===== src/rtl/player_motion_if.sv =====
// Bundles the frame strobe, key levels and collision flags going into the
// player motion block, together with the position and state coming back out.
interface player_motion_if;
  // tick is a one-clk strobe with no backpressure. Inputs are sampled on the clk
  // edge where tick=1, and the outputs show the result one clk after that edge.
  logic       tick;
  logic       key_left;
  logic       key_right;
  logic       key_jump;
  logic [3:0] coll;
  logic [9:0] x_blue;
  logic [8:0] y_blue;
  logic [1:0] v_state;
  logic       on_ground;

  modport master (
    output tick, key_left, key_right, key_jump, coll,
    input  x_blue, y_blue, v_state, on_ground
  );

  modport slave (
    input  tick, key_left, key_right, key_jump, coll,
    output x_blue, y_blue, v_state, on_ground
  );
endinterface


===== src/rtl/player_motion.sv =====
// Blue player position: one-pixel-per-tick horizontal walking, plus a vertical
// STAND/RISE/FALL machine driven by collision flags and an edge-captured jump key.
module player_motion #(
  parameter logic [9:0] X_INIT = 10'd40,
  parameter logic [8:0] Y_INIT = 9'd400,
  parameter logic [9:0] X_MAX  = 10'd617,
  parameter logic [8:0] Y_MAX  = 9'd435,
  parameter logic [6:0] JUMP_H = 7'd60
) (
  input  logic           clk,
  input  logic           rst_n,
  player_motion_if.slave bus
);

  typedef enum logic [1:0] {
    ST_STAND = 2'd0,
    ST_RISE  = 2'd1,
    ST_FALL  = 2'd2
  } vstate_e;

  vstate_e    state_q;
  logic [9:0] x_q, x_d;
  logic [8:0] y_q;
  logic [6:0] rise_cnt_q;
  logic       jump_req_q;
  logic       jump_prev_q;
  logic       on_ground_q;
  logic       jump_rise;

  assign jump_rise = bus.key_jump & ~jump_prev_q;

  // Bounds are checked before stepping, so x cannot wrap past 0 or X_MAX.
  always_comb begin
    x_d = x_q;
    if (bus.key_right && !bus.key_left && !bus.coll[2] && (x_q < X_MAX))
      x_d = x_q + 10'd1;
    else if (bus.key_left && !bus.key_right && !bus.coll[3] && (x_q != 10'd0))
      x_d = x_q - 10'd1;
  end

  always_ff @(posedge clk or negedge rst_n) begin
    if (!rst_n) begin
      state_q     <= ST_FALL;
      x_q         <= X_INIT;
      y_q         <= Y_INIT;
      rise_cnt_q  <= 7'd0;
      jump_req_q  <= 1'b0;
      jump_prev_q <= 1'b0;
      on_ground_q <= 1'b0;
    end else begin
      jump_prev_q <= bus.key_jump;
      if (bus.tick) begin
        // A pending jump is consumed or dropped on every tick: no buffering.
        jump_req_q <= 1'b0;
        x_q        <= x_d;
        case (state_q)
          ST_STAND: begin
            if (!bus.coll[0] && (y_q < Y_MAX)) begin
              state_q     <= ST_FALL;
              on_ground_q <= 1'b0;
            end else if (jump_req_q && !bus.coll[1]) begin
              state_q     <= ST_RISE;
              rise_cnt_q  <= 7'd0;
              on_ground_q <= 1'b0;
            end
          end
          ST_RISE: begin
            // Floor flag is irrelevant while rising; only head bump or height end it.
            if (bus.coll[1] || (y_q == 9'd0)) begin
              state_q <= ST_FALL;
            end else begin
              y_q        <= y_q - 9'd1;
              rise_cnt_q <= rise_cnt_q + 7'd1;
              if ((rise_cnt_q + 7'd1) == JUMP_H)
                state_q <= ST_FALL;
            end
          end
          ST_FALL: begin
            if (bus.coll[0]) begin
              state_q     <= ST_STAND;
              on_ground_q <= 1'b1;
            end else if (y_q >= Y_MAX) begin
              y_q         <= Y_MAX;
              state_q     <= ST_STAND;
              on_ground_q <= 1'b1;
            end else begin
              y_q <= y_q + 9'd1;
            end
          end
          default: begin
            state_q     <= ST_FALL;
            on_ground_q <= 1'b0;
          end
        endcase
      end else if (jump_rise) begin
        jump_req_q <= 1'b1;
      end
    end
  end

  assign bus.x_blue    = x_q;
  assign bus.y_blue    = y_q;
  assign bus.v_state   = state_q;
  assign bus.on_ground = on_ground_q;

endmodule

===== src/flat_wrapper.sv =====
// flat-port wrapper written by rule: the top's interface ports become plain ports
module player_motion_flat 
#(
  parameter logic [9:0] X_INIT = 10'd40,
  parameter logic [8:0] Y_INIT = 9'd400,
  parameter logic [9:0] X_MAX  = 10'd617,
  parameter logic [8:0] Y_MAX  = 9'd435,
  parameter logic [6:0] JUMP_H = 7'd60
)
  (clk, rst_n, bus_tick, bus_key_left, bus_key_right, bus_key_jump, bus_coll, bus_x_blue, bus_y_blue, bus_v_state, bus_on_ground);
  player_motion_if bus_i ();
  input  logic clk;
  input  logic rst_n;
  input wire logic [$bits(bus_i.tick)-1:0] bus_tick;
  input wire logic [$bits(bus_i.key_left)-1:0] bus_key_left;
  input wire logic [$bits(bus_i.key_right)-1:0] bus_key_right;
  input wire logic [$bits(bus_i.key_jump)-1:0] bus_key_jump;
  input wire logic [$bits(bus_i.coll)-1:0] bus_coll;
  output wire logic [$bits(bus_i.x_blue)-1:0] bus_x_blue;
  output wire logic [$bits(bus_i.y_blue)-1:0] bus_y_blue;
  output wire logic [$bits(bus_i.v_state)-1:0] bus_v_state;
  output wire logic [$bits(bus_i.on_ground)-1:0] bus_on_ground;
  assign bus_i.tick = bus_tick;
  assign bus_i.key_left = bus_key_left;
  assign bus_i.key_right = bus_key_right;
  assign bus_i.key_jump = bus_key_jump;
  assign bus_i.coll = bus_coll;
  assign bus_x_blue = bus_i.x_blue;
  assign bus_y_blue = bus_i.y_blue;
  assign bus_v_state = bus_i.v_state;
  assign bus_on_ground = bus_i.on_ground;
  player_motion #(.X_INIT(X_INIT), .Y_INIT(Y_INIT), .X_MAX(X_MAX), .Y_MAX(Y_MAX), .JUMP_H(JUMP_H)) u_core (.clk(clk), .rst_n(rst_n), .bus(bus_i));
endmodule

===== config.mk =====
export PLATFORM = ihp-sg13g2
export DESIGN_NAME = player_motion_flat
export DESIGN_NICKNAME = d
export VERILOG_FILES = /design/src/rtl/player_motion_if.sv /design/src/rtl/player_motion.sv /design/src/flat_wrapper.sv
export SDC_FILE = /design/constraint.sdc
export NUM_CORES = 1
export LEC_CHECK = 0
export BUFFER_PORTS_ARGS = -buffer_cell sg13g2_buf_2
export CORE_UTILIZATION = 50
export DETAILED_ROUTE_END_ITERATION = 8
export GPL_TIMING_DRIVEN = 0
export HOLD_SLACK_MARGIN = 0.1
export PLACE_DENSITY = 0.83
export SKIP_CTS_REPAIR_TIMING = 1
export SYNTH_ARGS = -nofsm -noshare
export SYNTH_HDL_FRONTEND = slang
export SYNTH_SLANG_ARGS = --single-unit

===== constraint.sdc =====
create_clock -name clk -period 3.59 [get_ports clk]
set_input_delay 0.5385 -clock clk [delete_from_list [all_inputs] [get_ports clk]]
set_output_delay 0.5385 -clock clk [all_outputs]
set_load 0.1 [all_outputs]

==> results of run 1 <==
area by class of cell:
class / instances / area [sq um]
Inverter: 13 / 70.8
Clock buffer: 9 / 131
Timing Repair Buffer: 49 / 412
Multi-Input combinational cell: 209 / 2060
Fill cell: 402 / 2860
Clock inverter: 1 / 5.44
Sequential cell: 31 / 1520
Buffer: 12 / 136
power by group through the flow:
stage | clock (mW) | combinational, mW | sequential, mW
floorplan | 0 | 0.325 | 0.866
global placement | 0 | 0.660 | 0.659
detailed placement | 0 | 0.700 | 0.648
CTS | 0.178 | 0.702 | 0.644
global route | 0.193 | 0.744 | 0.653
finish | 0.175 | 0.701 | 0.643
through the flow:
stage / hold slack [ns] / instance area, sq um / utilization, % / std cells
2_1_floorplan: 0.268 / 3780 / - / 265
3_3_place_gp: 0.285 / 4060 / 56.5 / 296
3_5_place_dp: 0.273 / 4190 / 58.4 / 314
4_1_cts: 0.281 / 4330 / 60.3 / 324
5_1_grt: 0.290 / 4330 / 60.3 / 324
6_report: 0.278 / 4330 / 60.3 / 324
state kept, by name (all words and copies together), names as in the netlist:
signal,cells
u_core.bus.y_blue,9
u_core.jump_req_q,1
u_core.jump_prev_q,1
u_core.bus.x_blue,10
u_core.bus.v_state,2
u_core.rise_cnt_q,7
u_core.bus.on_ground,1
cells by family after synthesis:
kind of cell    Yosys count  synth area share (%)
compound gates           70                  18.2
xor+xnor                  9                  3.46
buf+inv                  25                  5.47
flops                    31                  40.2
mux                       5                  2.40
simple gates            125                  30.3
worst max-delay path by stage:
stage,to,slack [ns]
after floorplan,u_core.bus.y_blue[2],1.92
after global placement,u_core.bus.x_blue[4],1.78
after detailed placement,u_core.bus.y_blue[7],1.51
after CTS,u_core.bus.y_blue[2],1.60
after global routing,u_core.bus.y_blue[2],1.42
final,u_core.bus.y_blue[2],1.55
per-layer routing:
layer   vias up  GRT usage, %  wire length, microns
Metal2      948          18.9                  3760
Metal5        -             0                     0
Metal4        0         0.322                   419
Metal3       79          10.5                  3220
Metal1     1086             -                     -
cell usage in the layout (no fill, tap or decap), drive strengths merged, types with 5 or more instances in the layout:
cell type | netlist | layout
buf | 12 | 70
o21ai | 36 | 36
dfrbpq | 31 | 31
nor2 | 24 | 24
nand2 | 22 | 22
a21oi | 19 | 19
nand3 | 17 | 17
inv | 13 | 14
nor2b | 10 | 10
nor4 | 10 | 10
and2 | 9 | 9
nor3 | 8 | 8
xnor2 | 8 | 8
a21o | 8 | 8
nand4 | 5 | 5
mux2 | 5 | 5
and3 | 5 | 5
nand2b | 5 | 5
a22oi | 5 | 5
==> metrics, run 1 <==
status=complete, no violations; Well Taps=0; first-pass GRT wire length=12,000 microns; die extent in y=about 120 microns; max cap viols=0; mean number of vias per cell=6.52; post-synth top area cell=dfrbpq_1; Setup TNS=0 ns; # setup viols final=0; fin worst setup slack=about 1.6 ns; Slew @ Worst Pin=between 0.5 and 0.6 ns; Clock Skews=0.00678 ns; Core Area=between 0.007 and 0.008 sq mm; top_reg_cell synth=dfrbpq_1; post-synth cell types=31; wire length per cell=22.8 microns; Hold/Removal Path Class=reg2reg; crit path DAT=between 2 and 2.5 ns; post-route ant nets=0; syn avg cell area=14.3 sq um; Worst Hold End=u_core.bus.x_blue[0]; worst r2r src=u_core.bus.y_blue[0]; gpl congestion=0.491; Max VDD drop=3.32 mV; CTS Buffer Depth=2; number of antenna violations at the first check in global routing=0; Seq/Total Area, Yosys=40.2%; syn_nets=275; Post-synth top cells=36 x o21ai_1, 31 x dfrbpq_1, 24 x nor2_1; hold path depth=1; row count=22; R2R Setup Slk=roughly 1.6 ns; RR Endpoint=u_core.bus.y_blue[2]; cell area after synthesis=about 0.0038 sq mm; synthesis-to-layout area growth=14.5%; Leakage=196 nW; final hold vios=0; Initial Util=52.6%; TritonCTS clock tree=done; CP Launch Type=register; Switching Share=43.1%; normalized max-slew margin=79.1%; Critical Path RT=roughly 3.7 ns; CP max stage cell=nor4_2; P_sw=0.655 mW; Power Total=~1.5 mW; main area contributors after synthesis=dfrbpq_1 40%, o21ai_1 8.6%, nor2_1 4.6%, a21oi_1 4.3%, nand2_1 4.2%; I/O pin cnt=32; crit-path cells=buf_8 -> buf_1 -> nor4_2 -> nand4_1 -> and2_1 -> buf_4 -> buf_1 -> or2_1 -> buf_4 -> buf_1 -> a22oi_1 -> nand3_1; Setup CP Type=reg2reg; Final Max Slew Viols=0; Die ar.=0.0149 sq mm; most frequent cell after synthesis=o21ai_1; final worst path period share=between 50% and 60%; Worst Setup SP=u_core.bus.y_blue[0]; fin crit period=2.04 ns; Int Power=0.864 mW; register bit total from synthesis=31; Synth Warn #=1; GRT Residual Overflow=0; vias in the first global route=approximately 2,000; most used cell, CP=buf_1; Crit path max-delay family=simple AND/OR/NAND/NOR gates; sequential power share=~42%; RSZ-0062 raised after global routing=no; CTS Buf Count=9; Antenna diodes=0; Crit. End Element=register; largest net degree at the start of global routing=9; Detailed Routing Iterations Pass 1=4; DP HPWL=around 5600 microns; top-area cell type share of the netlist area=40.2%; max-fanout violation count=0; DRT iter0 DRCs=162; pre-CTS setup slack=1.51 ns; CP Buf/Inv Count=6; clock power share=a little under an eighth; Worst Path Max Fanout=8; nets@finish=335; PwrDens=351 mW/mm^2; Reg2Reg Depth=12; slowest stage delay, CP=around 0.32 ns; combinational share of power=~46%; CTS root buffer=buf_4; FMAX=0.491 GHz; CP Depth=12; Total Wirelength=7390 microns; I/O Buffers=31; Hold Path Origin=u_core.bus.x_blue[0]; share of cells above drive strength 1=14.5%; Vias=2,113; DRC Markers=0; Clk pin slew, worst setup/hold paths=0.04 ns; Clock Latency Late Sink=0.22 ns; Total GRT Usage=7.18%; H-Tree Depth=3; Syn Inst Count=265; die width=~120 microns; clk sinks=31
Note: power is estimated with default switching activity, not from simulation.
==> run 2: changes to the inputs <==
==> constraint.sdc (replaced) <==
create_clock -name clk -period 2 [get_ports clk]
set_input_delay 0.3 -clock clk [delete_from_list [all_inputs] [get_ports clk]]
set_output_delay 0.3 -clock clk [all_outputs]
set_load 0.1 [all_outputs]
==> metrics, run 2 (synthesis gave the netlist of run 1 again) <==
nets@finish=340 (+1.5%); TritonCTS clock tree=done; commonest non-fill, non-tap cell in the layout=o21ai_1; die extent in y=122 microns (unchanged); CP Launch Type=register; Antenna diodes=0 (unchanged); fin worst setup slack=0.0847 ns (-1.47 ns); final worst path period share=95.8% (+39 points); pre-CTS setup slack=0.0177 ns (-1.49 ns); CTS Buffer Depth=2 (unchanged); Slew @ Worst Pin=0.507 ns (-0.0163 ns); PwrDens=625 mW/mm^2 (+78%); Worst Path Max Fanout=8 (unchanged); GRT Residual Overflow=0 (unchanged); wire length per cell=22.8 microns (+0.13%); I/O Buffers=31 (unchanged); Hold/Removal Path Class=in2reg; max reg flops=10 (unchanged); CTS root buffer=buf_4; vias in the first global route=2,023 (unchanged); Setup CP Type=reg2reg; largest net degree at the start of global routing=9 (unchanged); H-Tree Depth=3 (unchanged); FMAX=0.522 GHz (+6.3%); Die ar.=0.0149 sq mm (unchanged); Total Wirelength=7520 microns (+1.7%); Total GRT Usage=7.18% (unchanged); number of antenna violations at the first check in global routing=0 (unchanged); final instance area=0.00437 sq mm (+0.88%); status=complete, no violations; DRC Markers=0 (unchanged); synthesis-to-layout area growth=15.5%; CTS Buf Count=9 (unchanged); Detailed Routing Iterations Pass 1=4 (unchanged); post-route ant nets=0 (unchanged); Vias=2,121 (+0.38%); Clk pin slew, worst setup/hold paths=0.04 ns (about the same); DRT iter0 DRCs=213 (+31%); Final Max Slew Viols=0 (unchanged); placed inst area=0.00419 sq mm (unchanged); fin crit period=1.92 ns (-0.121 ns); Crit. End Element=register; max cap viols=0 (unchanged); Metal4 Wirelength=506 microns (+21%); Max VDD drop=5.93 mV (+79%); Metal3 wire length=3210 microns (-0.16%); crit path DAT=2.02 ns (-0.12 ns); Setup TNS=0 ns (unchanged); Leakage=194 nW (-1.1%); Well Taps=0 (unchanged); worst hold margin=0.174 ns (-0.104 ns); Initial Util=52.6% (unchanged); Clock Latency Late Sink=0.22 ns (about the same); normalized max-slew margin=79.8% (+0.65 points); max-fanout violation count=0 (unchanged); final hold vios=0 (unchanged); Critical Path RT=2.10 ns (-1.59 ns); I/O pin cnt=32 (unchanged); Metal2 WL=3800 microns (+1.1%); gpl congestion=0.491 (unchanged); # setup viols final=0 (unchanged); clk sinks=31 (unchanged); mean number of vias per cell=6.45 (-1.1%); first-pass GRT wire length=12,000 microns (unchanged); row count=22 (unchanged); DP HPWL=5620 microns (unchanged); share of cells above drive strength 1=14.6% (+0.083 points); die width=122 microns (unchanged); Clock Skews=0.00583 ns (-0.000951 ns); Core Area=0.00719 sq mm (unchanged); most frequent cells in the layout=36 x o21ai_1, 33 x buf_2, 31 x dfrbpq_1
## run 2: cell count changes in the layout (fill, tap and decap cells not counted)
cell	change
buf_1	+4
buf_2	+1
## run 2: where the power goes
part	internal, mW	switching [mW]
clock	0.166	0.147
sequential	1.05	0.107
combinational	0.337	0.924
## run 2: layout make-up
type,instances,area (sq um)
buffer,12,136
clock buffer,9,131
clock inverter,1,5.44
fill,401,2820
inverter,13,70.8
multi-input combinational,209,2060
sequential,31,1520
timing repair buffer,54,450
## run 2: metal layers
metal | vias up | global-route usage (%) | part of all wire [%]
Metal1 | 1100 | - | -
Metal2 | 938 | 18.9 | 51
Metal3 | 83 | 10.5 | 43
Metal4 | 0 | 0.322 | 6.7
Metal5 | - | 0 | 0
## run 2: metrics by stage
stage	power [mW]	std cells	utilization, %
6_report	2.73	329	60.8
2_1_floorplan	2.14	265	-
4_1_cts	2.74	324	60.3
3_5_place_dp	2.42	314	58.4
5_1_grt	2.86	329	60.8
3_3_place_gp	2.37	296	56.5
## run 2: worst paths after layout
path / from / to / slack [ns] / cells past startpoint
worst max register to register: u_core.bus.y_blue[1] / u_core.bus.y_blue[2] / 0.08 / 13
worst min-delay path: bus_key_jump / u_core.jump_prev_q / 0.17 / 1
max in group asynchronous: rst_n / u_core.bus.y_blue[0] / 1.22 / 3
worst min register to register: u_core.bus.x_blue[0] / u_core.bus.x_blue[0] / 0.28 / 1
min in group asynchronous: rst_n / u_core.bus.y_blue[8] / 0.45 / 2
worst max-delay path: u_core.bus.y_blue[1] / u_core.bus.y_blue[2] / 0.08 / 13
## run 2: critical path: stages (launching register included)
cell,delay [ns]
dfrbpq_1,0.19
buf_8,0.08
buf_1,0.13
nor4_2,0.16
buf_2,0.14
nand4_1,0.16
and2_1,0.13
buf_4,0.08
buf_1,0.14
or2_1,0.15
buf_4,0.08
buf_1,0.15
a22oi_1,0.10
nand3_1,0.08
